File: config.mk
export PLATFORM = asap7
export DESIGN_NAME = front_panel_io_flat
export DESIGN_NICKNAME = d
export VERILOG_FILES = /design/src/rtl/front_panel_io_if.sv /design/src/rtl/front_panel_io.sv /design/src/flat_wrapper.sv
export SDC_FILE = /design/constraint.sdc
export NUM_CORES = 1
export LEC_CHECK = 0
export CELL_PAD_IN_SITES_DETAIL_PLACEMENT = 0
export CELL_PAD_IN_SITES_GLOBAL_PLACEMENT = 1
export CORE_UTILIZATION = 45
export CORNER = BC
export DETAILED_ROUTE_END_ITERATION = 7
export DONT_BUFFER_PORTS = 1
export PLACE_DENSITY = 0.76
export SETUP_SLACK_MARGIN = 5.0
export SLEW_MARGIN = 20
export SYNTH_ARGS = -nofsm -noshare
export SYNTH_HDL_FRONTEND = slang
export SYNTH_SLANG_ARGS = --single-unit
File: constraint.sdc
# times in ps, capacitances in fF
create_clock -name clk -period 320 [get_ports clk]
set_input_delay 64 -clock clk [delete_from_list [all_inputs] [get_ports clk]]
set_output_delay 64 -clock clk [all_outputs]
set_load 0.5 [all_outputs]
File: src/rtl/front_panel_io_if.sv
// Front-panel signal bundle: raw buttons, per-channel mode, debounced/shaped
// outputs and LED drive. Master is the integrating logic, slave is front_panel_io.
interface front_panel_io_if #(
    parameter int unsigned CHANNELS  = 8,
    parameter int unsigned LED_WIDTH = 8
) ();
    logic [CHANNELS-1:0]   btn_raw;
    logic [2*CHANNELS-1:0] mode;
    logic [CHANNELS-1:0]   stable;
    logic [CHANNELS-1:0]   ctrl_out;
    logic [LED_WIDTH-1:0]  led_in;
    logic [LED_WIDTH-1:0]  led_pin;

    modport master (
        output btn_raw, mode, led_in,
        input  stable, ctrl_out, led_pin
    );

    modport slave (
        input  btn_raw, mode, led_in,
        output stable, ctrl_out, led_pin
    );
endinterface

File: src/rtl/front_panel_io.sv
// Push-button/switch front end: per-channel synchronizer, debouncer and
// mode-shaped control output, plus registered polarity-corrected LED drive.
module front_panel_io #(
    parameter int unsigned CHANNELS        = 8,
    parameter int unsigned DEBOUNCE_CYCLES = 16,
    parameter int unsigned LED_WIDTH       = 8,
    parameter int unsigned ACTIVE_LOW_LED  = 1
) (
    input  logic             clk,
    input  logic             rst_n,
    front_panel_io_if.slave  io
);
    localparam int unsigned CW = $clog2(DEBOUNCE_CYCLES + 1);
    localparam logic [CW-1:0] CNT_LAST = CW'(DEBOUNCE_CYCLES - 1);
    localparam logic LED_LOW = (ACTIVE_LOW_LED != 0);
    localparam logic [LED_WIDTH-1:0] LED_OFF = {LED_WIDTH{LED_LOW}};

    typedef enum logic [1:0] {
        MODE_LEVEL   = 2'b00,
        MODE_PRESS   = 2'b01,
        MODE_TOGGLE  = 2'b10,
        MODE_RELEASE = 2'b11
    } mode_e;

    logic [CHANNELS-1:0]  sync1_q, sync2_q;
    logic [CHANNELS-1:0]  stable_q, stable_d;
    logic [CHANNELS-1:0]  toggle_q, toggle_d;
    logic [CHANNELS-1:0]  ctrl_q, ctrl_d;
    logic [CHANNELS-1:0]  rise, fall;
    logic [CW-1:0]        cnt_q [CHANNELS];
    logic [CW-1:0]        cnt_d [CHANNELS];
    logic [LED_WIDTH-1:0] led_q;

    // Debounce: a mismatch must persist DEBOUNCE_CYCLES edges; any agreement restarts the count
    always_comb begin
        stable_d = stable_q;
        for (int i = 0; i < int'(CHANNELS); i++) begin
            cnt_d[i] = '0;
            if (sync2_q[i] != stable_q[i]) begin
                if (cnt_q[i] == CNT_LAST) begin
                    stable_d[i] = sync2_q[i];
                end else begin
                    cnt_d[i] = cnt_q[i] + CW'(1);
                end
            end
        end
    end

    assign rise     = stable_d & ~stable_q;
    assign fall     = ~stable_d & stable_q;
    assign toggle_d = toggle_q ^ rise;

    // Output shaping uses next-state values so pulses land on the same edge as stable
    always_comb begin
        ctrl_d = '0;
        for (int i = 0; i < int'(CHANNELS); i++) begin
            case (mode_e'(io.mode[2*i +: 2]))
                MODE_LEVEL:   ctrl_d[i] = stable_d[i];
                MODE_PRESS:   ctrl_d[i] = rise[i];
                MODE_TOGGLE:  ctrl_d[i] = toggle_d[i];
                MODE_RELEASE: ctrl_d[i] = fall[i];
                default:      ctrl_d[i] = 1'b0;
            endcase
        end
    end

    always_ff @(posedge clk or negedge rst_n) begin
        if (!rst_n) begin
            sync1_q  <= '0;
            sync2_q  <= '0;
            stable_q <= '0;
            toggle_q <= '0;
            ctrl_q   <= '0;
            for (int i = 0; i < int'(CHANNELS); i++) begin
                cnt_q[i] <= '0;
            end
        end else begin
            sync1_q  <= io.btn_raw;
            sync2_q  <= sync1_q;
            stable_q <= stable_d;
            toggle_q <= toggle_d;
            ctrl_q   <= ctrl_d;
            for (int i = 0; i < int'(CHANNELS); i++) begin
                cnt_q[i] <= cnt_d[i];
            end
        end
    end

    // Reset leaves every LED dark regardless of pin polarity
    always_ff @(posedge clk or negedge rst_n) begin
        if (!rst_n) begin
            led_q <= LED_OFF;
        end else begin
            led_q <= LED_LOW ? ~io.led_in : io.led_in;
        end
    end

    assign io.stable   = stable_q;
    assign io.ctrl_out = ctrl_q;
    assign io.led_pin  = led_q;
endmodule

File: src/flat_wrapper.sv
// flat-port wrapper written by rule: the top's interface ports become plain ports
module front_panel_io_flat 
#(
    parameter int unsigned CHANNELS        = 8,
    parameter int unsigned DEBOUNCE_CYCLES = 16,
    parameter int unsigned LED_WIDTH       = 8,
    parameter int unsigned ACTIVE_LOW_LED  = 1
)
  (clk, rst_n, io_btn_raw, io_mode, io_led_in, io_stable, io_ctrl_out, io_led_pin);
  front_panel_io_if #(.CHANNELS(CHANNELS), .LED_WIDTH(LED_WIDTH)) io_i ();
  input  logic clk;
  input  logic rst_n;
  input wire logic [$bits(io_i.btn_raw)-1:0] io_btn_raw;
  input wire logic [$bits(io_i.mode)-1:0] io_mode;
  input wire logic [$bits(io_i.led_in)-1:0] io_led_in;
  output wire logic [$bits(io_i.stable)-1:0] io_stable;
  output wire logic [$bits(io_i.ctrl_out)-1:0] io_ctrl_out;
  output wire logic [$bits(io_i.led_pin)-1:0] io_led_pin;
  assign io_i.btn_raw = io_btn_raw;
  assign io_i.mode = io_mode;
  assign io_i.led_in = io_led_in;
  assign io_stable = io_i.stable;
  assign io_ctrl_out = io_i.ctrl_out;
  assign io_led_pin = io_i.led_pin;
  front_panel_io #(.CHANNELS(CHANNELS), .DEBOUNCE_CYCLES(DEBOUNCE_CYCLES), .LED_WIDTH(LED_WIDTH), .ACTIVE_LOW_LED(ACTIVE_LOW_LED)) u_core (.clk(clk), .rst_n(rst_n), .io(io_i));
endmodule
# Yosys cells after proc, flatten, opt, wreduce, memory -nomap -nowiden
# Cells that the tools add are included.
[totals]
input_bits = 34
output_inout_bits = 24
register_bits = 88
[op_classes]
n_reduce_logical = 8
n_mux = 40
n_eq_ne = 40
add_sub_neg = 8
n_bitwise = 6
[ops]
columns = ["cell", "count"]
rows = [
  ["$mux 5", 16],
  ["$add 5x1->5 const B", 8],
  ["$eq 5x4->1 const B", 8],
  ["$eq 2x2->1 const B", 16],
  ["$pmux 1 s4", 8],
  ["$not 8->8", 3],
  ["$and 8x8->8", 2],
  ["$eq 2x1->1 const B", 8],
  ["$logic_not 2->1", 8],
  ["$mux 1", 16],
  ["$ne 1x1->1", 8],
  ["$xor 8x8->8", 1],
]

# Depth between registers and ports, before layout
# Gate-level depths: netlist of run 1.
[logic_depth]
ltp_word = 6
ltp_mapped = 5
ltp_nobuf = 4

# Least setup slack after synthesis of run 1
# No wires, ideal clock.
[synth_path]
path_type = "register to register"
start = "register u_core.cnt_q[31] in the netlist's numbering"
end = "register u_core.ctrl_q[1], in the netlist u_core.io.ctrl_out[1]"
setup_time_ps = 5.7
t_arrival_ps = 177.6
stages_incl_launch_ff = 5
required_time_ps = 314.3
slack_ps = 136.7
synth_period_minus_slack_ps = 183.3
path_cell_list = "DFFASRHQNx1 > OR4x2 > OR4x1 > OA211x2 > AO221x2"
[synth_between]
elab_chain_cells = 6
word_cells_on_any_way = 8
[synth_rtl]
columns = ["item", "line_no", "rtl"]
rows = [
  ["from (decl)", "front_panel_io.sv:30", "logic [CW-1:0] cnt_q [CHANNELS];"],
  ["from (signal, indexed assignment)", "front_panel_io.sv:84", "cnt_q[i] <= cnt_d[i];"],
  ["$eq 5x4->1 *", "front_panel_io.sv:40", "if (cnt_q[i] == CNT_LAST) begin"],
  ["$mux 1 *", "front_panel_io.sv:40", ""],
  ["$mux 1 *", "front_panel_io.sv:39", "if (sync2_q[i] != stable_q[i]) begin"],
  ["$and 8x8->8 or $not 8->8 (tied branches)", "front_panel_io.sv:49, front_panel_io.sv:50", ""],
  ["$xor 8x8->8 or $and 8x8->8 (tied branches)", "front_panel_io.sv:51, front_panel_io.sv:50", ""],
  ["$pmux 1 s4 *", "front_panel_io.sv:57", "case (mode_e'(io.mode[2*i +: 2]))"],
  ["via u_core.ctrl_d[1]", "front_panel_io.sv:28", "logic [CHANNELS-1:0] ctrl_q, ctrl_d;"],
  ["to (signal assigned)", "front_panel_io.sv:82", "ctrl_q <= ctrl_d;"],
  ["to (decl)", "front_panel_io.sv:28", ""],
]
# Mark *: on every way through the listed nets, which the timed path passes. The rest lies on a longest branch.

# Worst setup path after layout of run 1
[layout_path]
start = "register u_core.stable_q[7], in the netlist u_core.io.stable[7]"
end = "output port io_stable[7]"
[layout_rtl]
columns = ["item", "line_no", "rtl"]
rows = [
  ["from (decl)", "front_panel_io.sv:26", "logic [CHANNELS-1:0] stable_q, stable_d;"],
  ["from (signal assigned)", "front_panel_io.sv:80", "stable_q <= stable_d;"],
  ["to (decl)", "flat_wrapper.sv:16", "output wire logic [$bits(io_i.stable)-1:0] io_stable;"],
]
# No word-level cell between the ends.

==> results.yml, run 1 <==
floorplan:
  dieWidth_um: 13.8
  die-area_um2: 191
  design.core.area_um2: 137
  effective_utilization_at_floorplan_pct: 46.1
  die_h_um: 13.8
  num_rows: 43
  num_io_pins: 58
sta:
  grt_setup_unrepaired: "false"
  final.setup.tns_ps: 0
  worst-slew-pin-transition_ps: 141
  post-route-period-util_pct: 61.7
  slew_viol_final: 0
  worst_slew_margin_rel_pct: 56.0
  timing.fmax_mhz: 5060
  finalHoldViolCount: 0
  timing.final.ws_setup_ps: 123
  final-setup-viol-count: 0
  final_period_minus_worst_setup_slack_ps: 197
  fin_worst_hold_slack_ps: 2.76
  clock-skew-final_ps: 3.02
routing:
  num_vias: 3705
  drt-total-wl_um: 937
  wire_per_inst_um: 1.62
  detail_route.vias_per_cell: 6.41
  wire_length_on_m3_um: 462
  drt_iter0_drc: 71
  drtPass1Iterations: 4
  m2Wirelength_um: 341
  postRouteAntennaNets: 0
  drc: 0
  detailroute.wirelength.m4_um: 85
logic_synthesis:
  synth.yosys.warnings: 1
  synth.cell_area_um2: 63.0
  ys_async_sr_fraction_pct: 100
  ys_seq_elements: 88
  netlist-cell-type-count: 31
  synth-seq-area-share_pct: 53.0
  synth_flop_cell: "DFFASRHQNx1_ASAP7_75t_R"
  avgSynthCellArea_um2: 0.163
  synth_cells: 386
cts:
  numClockSinks: 88
  cts.path.max_buffers: 2
  cts-htree-levels: 3
  tritoncts: "done"
  worst_skew_pair.late_latency_ps: 48
  cts.repair.resized: 0
  cts_made_buffers: 9
  clk_root_buffer_cell: "BUFx4_ASAP7_75t_R"
  clk_pin_slew_worst_paths_ps: 19
status:
  outcome: "finished clean"
placement:
  place_area_um2: 68.4
  detailedPlace.worstSlack_ps: 127
  place_hpwl_um: 680
  portBuffers: 0
  replace_congestion: 0.541
power:
  leakage_nw: 31.4
  vdd_ir_drop_max_v: 0.00307
  power_density_over_the_cells_mw_per_mm2: 8570
global_route:
  first_global_vias: 3479
  grtUsageTotal_pct: 6.24
  grt_first_pass_wirelength_um: 1570
  grt.overflow.total: 0
  grt_start_max_net_pins: 43
critical_path:
  combined_buffer_and_inverter_count_along_the_critical_path: 1
  setup.worst_path.end_class: "output pin"
  cp_max_fo: 7
  cpMaxStageDelayCell: "DFFASRHQNx1_ASAP7_75t_R"
  cp.required_ps: 256
  worst_setup_path_start_kind: "flip-flop"
  critical_path.top_delay_family: "flip-flops"
  critical_path.cell_chain: "INVx1"
  worstPathArrival_ps: 133
  critical-path-max-stage-delay_ps: 64
  category_of_the_most_critical_setup_path: "flip-flop to output pin"
cells_and_area:
  drive_above_1_share_pct: 26.6
  postLayoutCellArea_um2: 70.8
  fin_nets: 521
  area_growth_pct: 12.3
  n_antenna_cell: 0
min_path:
  class_of_the_most_critical_hold_timing_path: "input port to asynchronous set/reset pin"
flow_run:
  cap_violations: 0
==> layout by cell type, fill, tap and decap left out, drive strengths merged, types with 9 or more instances in the layout <==
master	n
DFFASRHQN	88
TIEHI	88
INV	69
AND3	27
XOR2	22
OR4	22
BUF	22
OR3	19
NOR2	18
AND2	16
NAND2	15
OAI21	14
OR2	12
NOR3	12
OA21	9
==> Yosys cell counts (all sizes together) (2+ instances only) <==
cell	count	area share [%]
NOR3	12	3.1
DFFASRHQN	88	53
NAND3	2	0.51
AND3	27	3.7
OA31	6	2.1
NOR2	18	2.5
OR4	22	3.8
AND2	16	2.2
OAI22	2	0.46
OR3	19	3.1
OA211	7	1.3
OA21	9	1.5
NAND2	15	2.1
INV	65	4.7
OR2	12	1.7
BUF	7	1.5
OAI21	14	2.6
XNOR2	2	0.51
AND5	7	1.3
AOI21	3	0.56
XOR2	22	5.6
AO221	6	1.5
==> cell families after synthesis <==
| logic type | synth area share, % |
|---|---|
| xor gates and xnor gates | 6.11 |
| buffers and inverters | 6.16 |
| AOI/OAI and AO/OA | 10.4 |
| and+or+nand+nor | 24.3 |
| other | 0.0694 |
| DFF | 53.0 |
==> metal layers <==
metal  track usage (%)  share of wire [%]
M7                   0                  0
M6                   0                  0
M5                2.62                5.1
M4                3.01                9.1
M3                12.3                 49
M2                12.8                 36
==> flip-flops by register name, indices dropped and copies added (netlist names) <==
register and count:
u_core.toggle_q 8, u_core.io.ctrl_out 8, u_core.io.led_pin 8, u_core.io.stable 8, u_core.cnt_q 40, u_core.sync1_q 8, u_core.sync2_q 8
==> area by class of cell <==
class | count | area, µm²
clock buffer | 12 | 1.34
inverter | 65 | 2.93
fill | 683 | 65.9
clock inverter | 4 | 0.335
tie | 88 | 3.85
multi-input combinational | 225 | 25.7
timing repair buffer | 10 | 0.729
tap | 86 | 2.51
sequential | 88 | 33.4
==> metrics by stage <==
stage | cells | total power [mW] | util, %
final | 578 | 0.607 | 51.8
after global routing | 578 | 0.629 | 51.8
after CTS | 574 | 0.612 | 51.6
after detailed placement | 552 | 0.360 | 50.0
after global placement | 552 | 0.360 | 50.0
after floorplan | 473 | 0.361 | -
==> what timing repair did <==
| action | in CTS | in global routing |
|---|---|---|
| hold buffers | 6 | 4 |
| setup buffers | 0 | 0 |
| setup endpoints to repair | 0 | 0 |
| hold endpoints to repair | 46 | 4 |
==> report_power, final <==
group          switching, mW  internal [mW]  total (mW)
Combinational         0.0280         0.0271      0.0551
Clock                  0.140          0.107       0.247
Sequential            0.0213          0.284       0.305
==> worst paths after layout <==
kind,start,endpoint,slack (ps),cells after the start
max,u_core.io.stable[7],io_stable[7],123,1
min,rst_n,u_core.io.led_pin[5],3,0
max reg2reg,u_core.cnt_q[15],u_core.io.ctrl_out[4],124,4
min reg2reg,u_core.sync1_q[1],u_core.sync2_q[1],30,1
max in group asynchronous,rst_n,u_core.io.led_pin[4],221,1
min in group clk,io_led_in[6],u_core.io.led_pin[6],5,1
No activity file was read; power rests on OpenSTA's default activity.
==> run 2: changes to the inputs <==
==> constraint.sdc (replaced) <==
# times in ps, capacitances in fF
create_clock -name clk -period 190 [get_ports clk]
set_input_delay 38 -clock clk [delete_from_list [all_inputs] [get_ports clk]]
set_output_delay 38 -clock clk [all_outputs]
set_load 0.5 [all_outputs]
==> results.yml, run 2 (same netlist as run 1, synthesis figures left out) <==
critical_path:
  critical_path_cell_count: 4
  reg2reg_depth: 4
  critical_path.top_delay_family: "simple AND/OR/NAND/NOR gates"
  combined_buffer_and_inverter_count_along_the_critical_path: 0
  worstPathArrival_ps: 225
  timing.rr.start: "u_core.cnt_q[18]"
  cp.required_ps: 233
  cpMaxStageDelayCell: "DFFASRHQNx1_ASAP7_75t_R"
  cp_max_fo: 7
  setup.worst_path.end_class: "flip-flop"
  reg2reg_to: "u_core.io.ctrl_out[4]"
  critical_path.cell_chain: "OR4x2 > OR4x1 > OA211x2 > AO221x2"
  category_of_the_most_critical_setup_path: "flip-flop to flip-flop"
  worst_setup_path_start_kind: "flip-flop"
  crit_path_start: "u_core.cnt_q[18]"
  critical-path-max-stage-delay_ps: 49
  worst-r2r-setup-slack_ps: 9
  end_of_the_critical_path: "u_core.io.ctrl_out[4]"
placement:
  portBuffers: 0
  place_area_um2: 70.7
  dp_cells: 579
  place_hpwl_um: 715
  replace_congestion: 0.542
  detailedPlace.worstSlack_ps: 12.6
cells_and_area:
  area_growth_pct: 22.2
  fin_nets: 602
  largest_reg_flops: 40
  regMostFlops: "u_core.cnt_q"
  drive_above_1_share_pct: 36.9
  multi_input_logic_area_um2: 25.7
  n_antenna_cell: 0
  layout.cells.non_filler: 658
  final.fill_count: 696
  layout.area.seq_um2: 33.4
  most-common-layout-cells: "DFFASRHQNx1_ASAP7_75t_R, TIEHIx1_ASAP7_75t_R, BUFx2_ASAP7_75t_R"
  postLayoutCellArea_um2: 77.0
  fin_util_pct: 56.3
sta:
  post-route-period-util_pct: 95.5
  final.setup.tns_ps: 0
  clock-skew-final_ps: 3.32
  timing.fmax_mhz: 5510
  final-setup-viol-count: 0
  finalHoldViolCount: 0
  worst-slew-pin-transition_ps: 122
  fin_worst_hold_slack_ps: 3.97
  slew_viol_final: 0
  grt_setup_unrepaired: "false"
  timing.final.ws_setup_ps: 8.63
  final_period_minus_worst_setup_slack_ps: 181
  worst_slew_margin_rel_pct: 61.9
cts:
  tritoncts: "done"
  cts_made_buffers: 9
  cts_post_setup_buffers_inserted: 0
  cts.path.max_buffers: 2
  clk_pin_slew_worst_paths_ps: 18
  numClockSinks: 88
  clk_root_buffer_cell: "BUFx4_ASAP7_75t_R"
  cts_hold_buffers: 54
  cts-htree-levels: 3
  worst_skew_pair.late_latency_ps: 48
global_route:
  grt.overflow.total: 0
  grt_first_pass_wirelength_um: 1650
  first_global_vias: 3823
  grt_start_max_net_pins: 89
  grtUsageTotal_pct: 6.58
routing:
  drc: 0
  detail_route.vias_per_cell: 6.09
  wire_per_inst_um: 1.51
  num_vias: 4005
  drt_iter0_drc: 52
  postRouteAntennaNets: 0
  drtPass1Iterations: 3
  drt-total-wl_um: 995
status:
  outcome: "finished clean"
floorplan:
  design.core.area_um2: 137
  num_io_pins: 58
  effective_utilization_at_floorplan_pct: 46.1
  die_h_um: 13.8
  die-area_um2: 191
  num_rows: 43
  dieWidth_um: 13.8
flow_run:
  cap_violations: 0
power:
  leakage_nw: 36.9
  vdd_ir_drop_max_v: 0.00503
  power.total_mw: 1.05
  power_density_over_the_cells_mw_per_mm2: 13700
min_path:
  class_of_the_most_critical_hold_timing_path: "input port to flip-flop"
[run 2: cell count changes in the layout (fill, tap and decap cells not counted)]
| cell | before | now |
|---|---|---|
| INVx4_ASAP7_75t_R | 1 | 0 |
| BUFx12_ASAP7_75t_R | 0 | 1 |
| BUFx3_ASAP7_75t_R | 0 | 27 |
| INVx5_ASAP7_75t_R | 1 | 0 |
| BUFx2_ASAP7_75t_R | 11 | 68 |
| BUFx8_ASAP7_75t_R | 2 | 1 |
| INVx3_ASAP7_75t_R | 2 | 0 |
[run 2: worst min path at each step]
stage                             from                     to  slack [ps]  depth (start not counted)
final                     io_led_in[0]   u_core.io.led_pin[0]           4                          3
after CTS                   io_mode[4]  u_core.io.ctrl_out[2]         0.2                          2
after global routing      io_led_in[0]   u_core.io.led_pin[0]         0.8                          3
after global placement           rst_n      u_core.sync1_q[2]          27                          0
after floorplan                  rst_n   u_core.io.led_pin[0]          12                          0
after detailed placement         rst_n      u_core.sync1_q[2]          23                          0
[run 2: per-layer routing]
layer	track usage, %	wire [µm]
M2	12.9	361
M3	13.6	505
M4	2.14	73
M5	3.66	54
M6	0	0
M7	0	0
[run 2: cell type report]
type	count	area share, %
well taps	86	3.26
repair buffers	91	9.26
clock buffers	15	1.97
tie cells	88	5.00
multi-input cells	225	33.4
inverters	65	3.81
flip-flops and latches	88	43.3
[run 2: worst reg2reg max path: stages, from the launching register on]
cell                     delay (ps)
DFFASRHQNx1_ASAP7_75t_R          49
OR4x2_ASAP7_75t_R                43
OR4x1_ASAP7_75t_R                33
OA211x2_ASAP7_75t_R              29
AO221x2_ASAP7_75t_R              23
[run 2: power by group]
group / switching (mW) / internal [mW] / total (mW)
clock: 0.213 / 0.182 / 0.395
sequential: 0.0179 / 0.478 / 0.496
combinational: 0.0822 / 0.0812 / 0.163
==> run 3: changes to the inputs <==
--- a/config.mk
+++ b/config.mk
@@ -11,8 +11,10 @@
 export CORNER = BC
 export DETAILED_ROUTE_END_ITERATION = 7
 export DONT_BUFFER_PORTS = 1
+export MAX_ROUTING_LAYER = M5
 export PLACE_DENSITY = 0.76
 export SETUP_SLACK_MARGIN = 5.0
+export SKIP_CTS_REPAIR_TIMING = 1
 export SLEW_MARGIN = 20
 export SYNTH_ARGS = -nofsm -noshare
 export SYNTH_HDL_FRONTEND = slang
==> results.yml, run 3 (same netlist as run 1, synthesis figures left out) <==
floorplan:
  dieWidth_um: 13.8
  num_io_pins: 58
  die-area_um2: 191
  die_h_um: 13.8
  effective_utilization_at_floorplan_pct: 46.1
  design.core.area_um2: 137
  num_rows: 43
routing:
  m2Wirelength_um: 365
  wire_length_on_m3_um: 498
  num_vias: 4034
  drt_iter0_drc: 134
  drc: 0
  drtPass1Iterations: 4
  drt-total-wl_um: 989
  postRouteAntennaNets: 0
  wire_per_inst_um: 1.51
  detailroute.wirelength.m4_um: 73
  detail_route.vias_per_cell: 6.18
cells_and_area:
  drive_above_1_share_pct: 36.3
  final.fill_count: 704
  most-common-layout-cells: "DFFASRHQNx1_ASAP7_75t_R, TIEHIx1_ASAP7_75t_R, INVx1_ASAP7_75t_R, BUFx2_ASAP7_75t_R, BUFx3_ASAP7_75t_R"
  n_antenna_cell: 0
  area_growth_pct: 22.2
  largest_reg_flops: 40
  fin_nets: 596
  layout.area.seq_um2: 33.4
  multi_input_logic_area_um2: 25.7
  regMostFlops: "u_core.cnt_q"
power:
  power_density_over_the_cells_mw_per_mm2: 14600
  leakage_nw: 37.2
  power.total_mw: 1.12
  vdd_ir_drop_max_v: 0.00516
sta:
  grt_setup_unrepaired: "false"
  worst-slew-pin-transition_ps: 196
  worst_slew_margin_rel_pct: 38.6
  slew_viol_final: 0
  fin_worst_hold_slack_ps: 2.03
  final.setup.tns_ps: 0
  timing.final.ws_setup_ps: 10.1
  final-setup-viol-count: 0
  final_period_minus_worst_setup_slack_ps: 180
  post-route-period-util_pct: 94.7
  timing.fmax_mhz: 5560
  clock-skew-final_ps: 2.84
  finalHoldViolCount: 0
cts:
  numClockSinks: 88
  tritoncts: "done"
  clk_root_buffer_cell: "BUFx4_ASAP7_75t_R"
  worst_skew_pair.late_latency_ps: 48
  cts_made_buffers: 9
  clk_pin_slew_worst_paths_ps: 19
  cts-htree-levels: 3
  cts.path.max_buffers: 2
placement:
  portBuffers: 0
  replace_congestion: 0.562
  place_hpwl_um: 711
  detailedPlace.worstSlack_ps: 12.7
critical_path:
  worstPathArrival_ps: 226
  cp_max_fo: 7
  reg2reg_to: "u_core.io.ctrl_out[2]"
  reg2reg_depth: 4
  setup.worst_path.end_class: "flip-flop"
  timing.rr.start: "u_core.cnt_q[28]"
  worst-r2r-setup-slack_ps: 10
  cp.required_ps: 236
  worst_setup_path_start_kind: "flip-flop"
  category_of_the_most_critical_setup_path: "flip-flop to flip-flop"
global_route:
  grtUsageTotal_pct: 8.30
  grt.overflow.total: 0
  grt_start_max_net_pins: 89
  grt_first_pass_wirelength_um: 1610
  first_global_vias: 3593
flow_run:
  cap_violations: 0
status:
  outcome: "finished clean"
min_path:
  class_of_the_most_critical_hold_timing_path: "input port to asynchronous set/reset pin"
run 3: changes by cell type in the layout (fill, tap and decap cells not counted):
| cell | delta |
|---|---|
| BUFx12_ASAP7_75t_R | +2 |
| BUFx2_ASAP7_75t_R | -9 |
| BUFx3_ASAP7_75t_R | +1 |
| INVx3_ASAP7_75t_R | +1 |
run 3: how the worst max path moves through the flow:
stage / cells after the start / slack [ps] / end / startpoint
2_1_floorplan: 4 / 7 / u_core.io.ctrl_out[1] / u_core.cnt_q[31]
4_1_cts: 4 / 10 / u_core.io.ctrl_out[3] / u_core.cnt_q[23]
5_1_grt: 4 / 9 / u_core.io.ctrl_out[2] / u_core.cnt_q[28]
3_5_place_dp: 4 / 13 / u_core.io.ctrl_out[2] / u_core.cnt_q[28]
6_report: 4 / 10 / u_core.io.ctrl_out[2] / u_core.cnt_q[28]
3_3_place_gp: 4 / 15 / u_core.io.ctrl_out[3] / u_core.cnt_q[23]
run 3: worst max-delay path, cell delays in order, from the launching register on:
cell and delay, ps:
DFFASRHQNx1_ASAP7_75t_R 50, OR4x2_ASAP7_75t_R 43, OR4x1_ASAP7_75t_R 32, OA211x2_ASAP7_75t_R 29, AO221x2_ASAP7_75t_R 23
run 3: power by group:
| part | internal (mW) | total, mW | switching, mW |
|---|---|---|---|
| clock | 0.242 | 0.465 | 0.224 |
| sequential | 0.478 | 0.496 | 0.0180 |
| combinational | 0.0788 | 0.161 | 0.0822 |
| total | 0.799 | 1.12 | 0.324 |
run 3: per-layer routing:
layer	vias to the layer above	GRT usage, %	share of wire [%]
M1	1561	-	-
M2	2237	13.4	37
M3	187	12.7	50
M4	49	2.27	7.4
M5	0	2.95	5.3
M6	0	-	0
M7	-	-	0
run 3: metrics by stage:
step	area, µm²	utilization (%)	std cells
final	77.0	56.3	653
after global placement	70.7	51.7	579
after global routing	77.0	56.3	653
after detailed placement	70.7	51.7	579
after floorplan	66.8	-	473
after CTS	72.6	53.1	595
run 3: layout make-up:
type	count	share of cell area, %
inverters	65	3.81
well taps	86	3.26
clock inverters	1	0.0947
flip-flops and latches	88	43.3
clock buffers	15	2.39
multi-input cells	225	33.4
repair buffers	85	8.71
tie cells	88	5.00
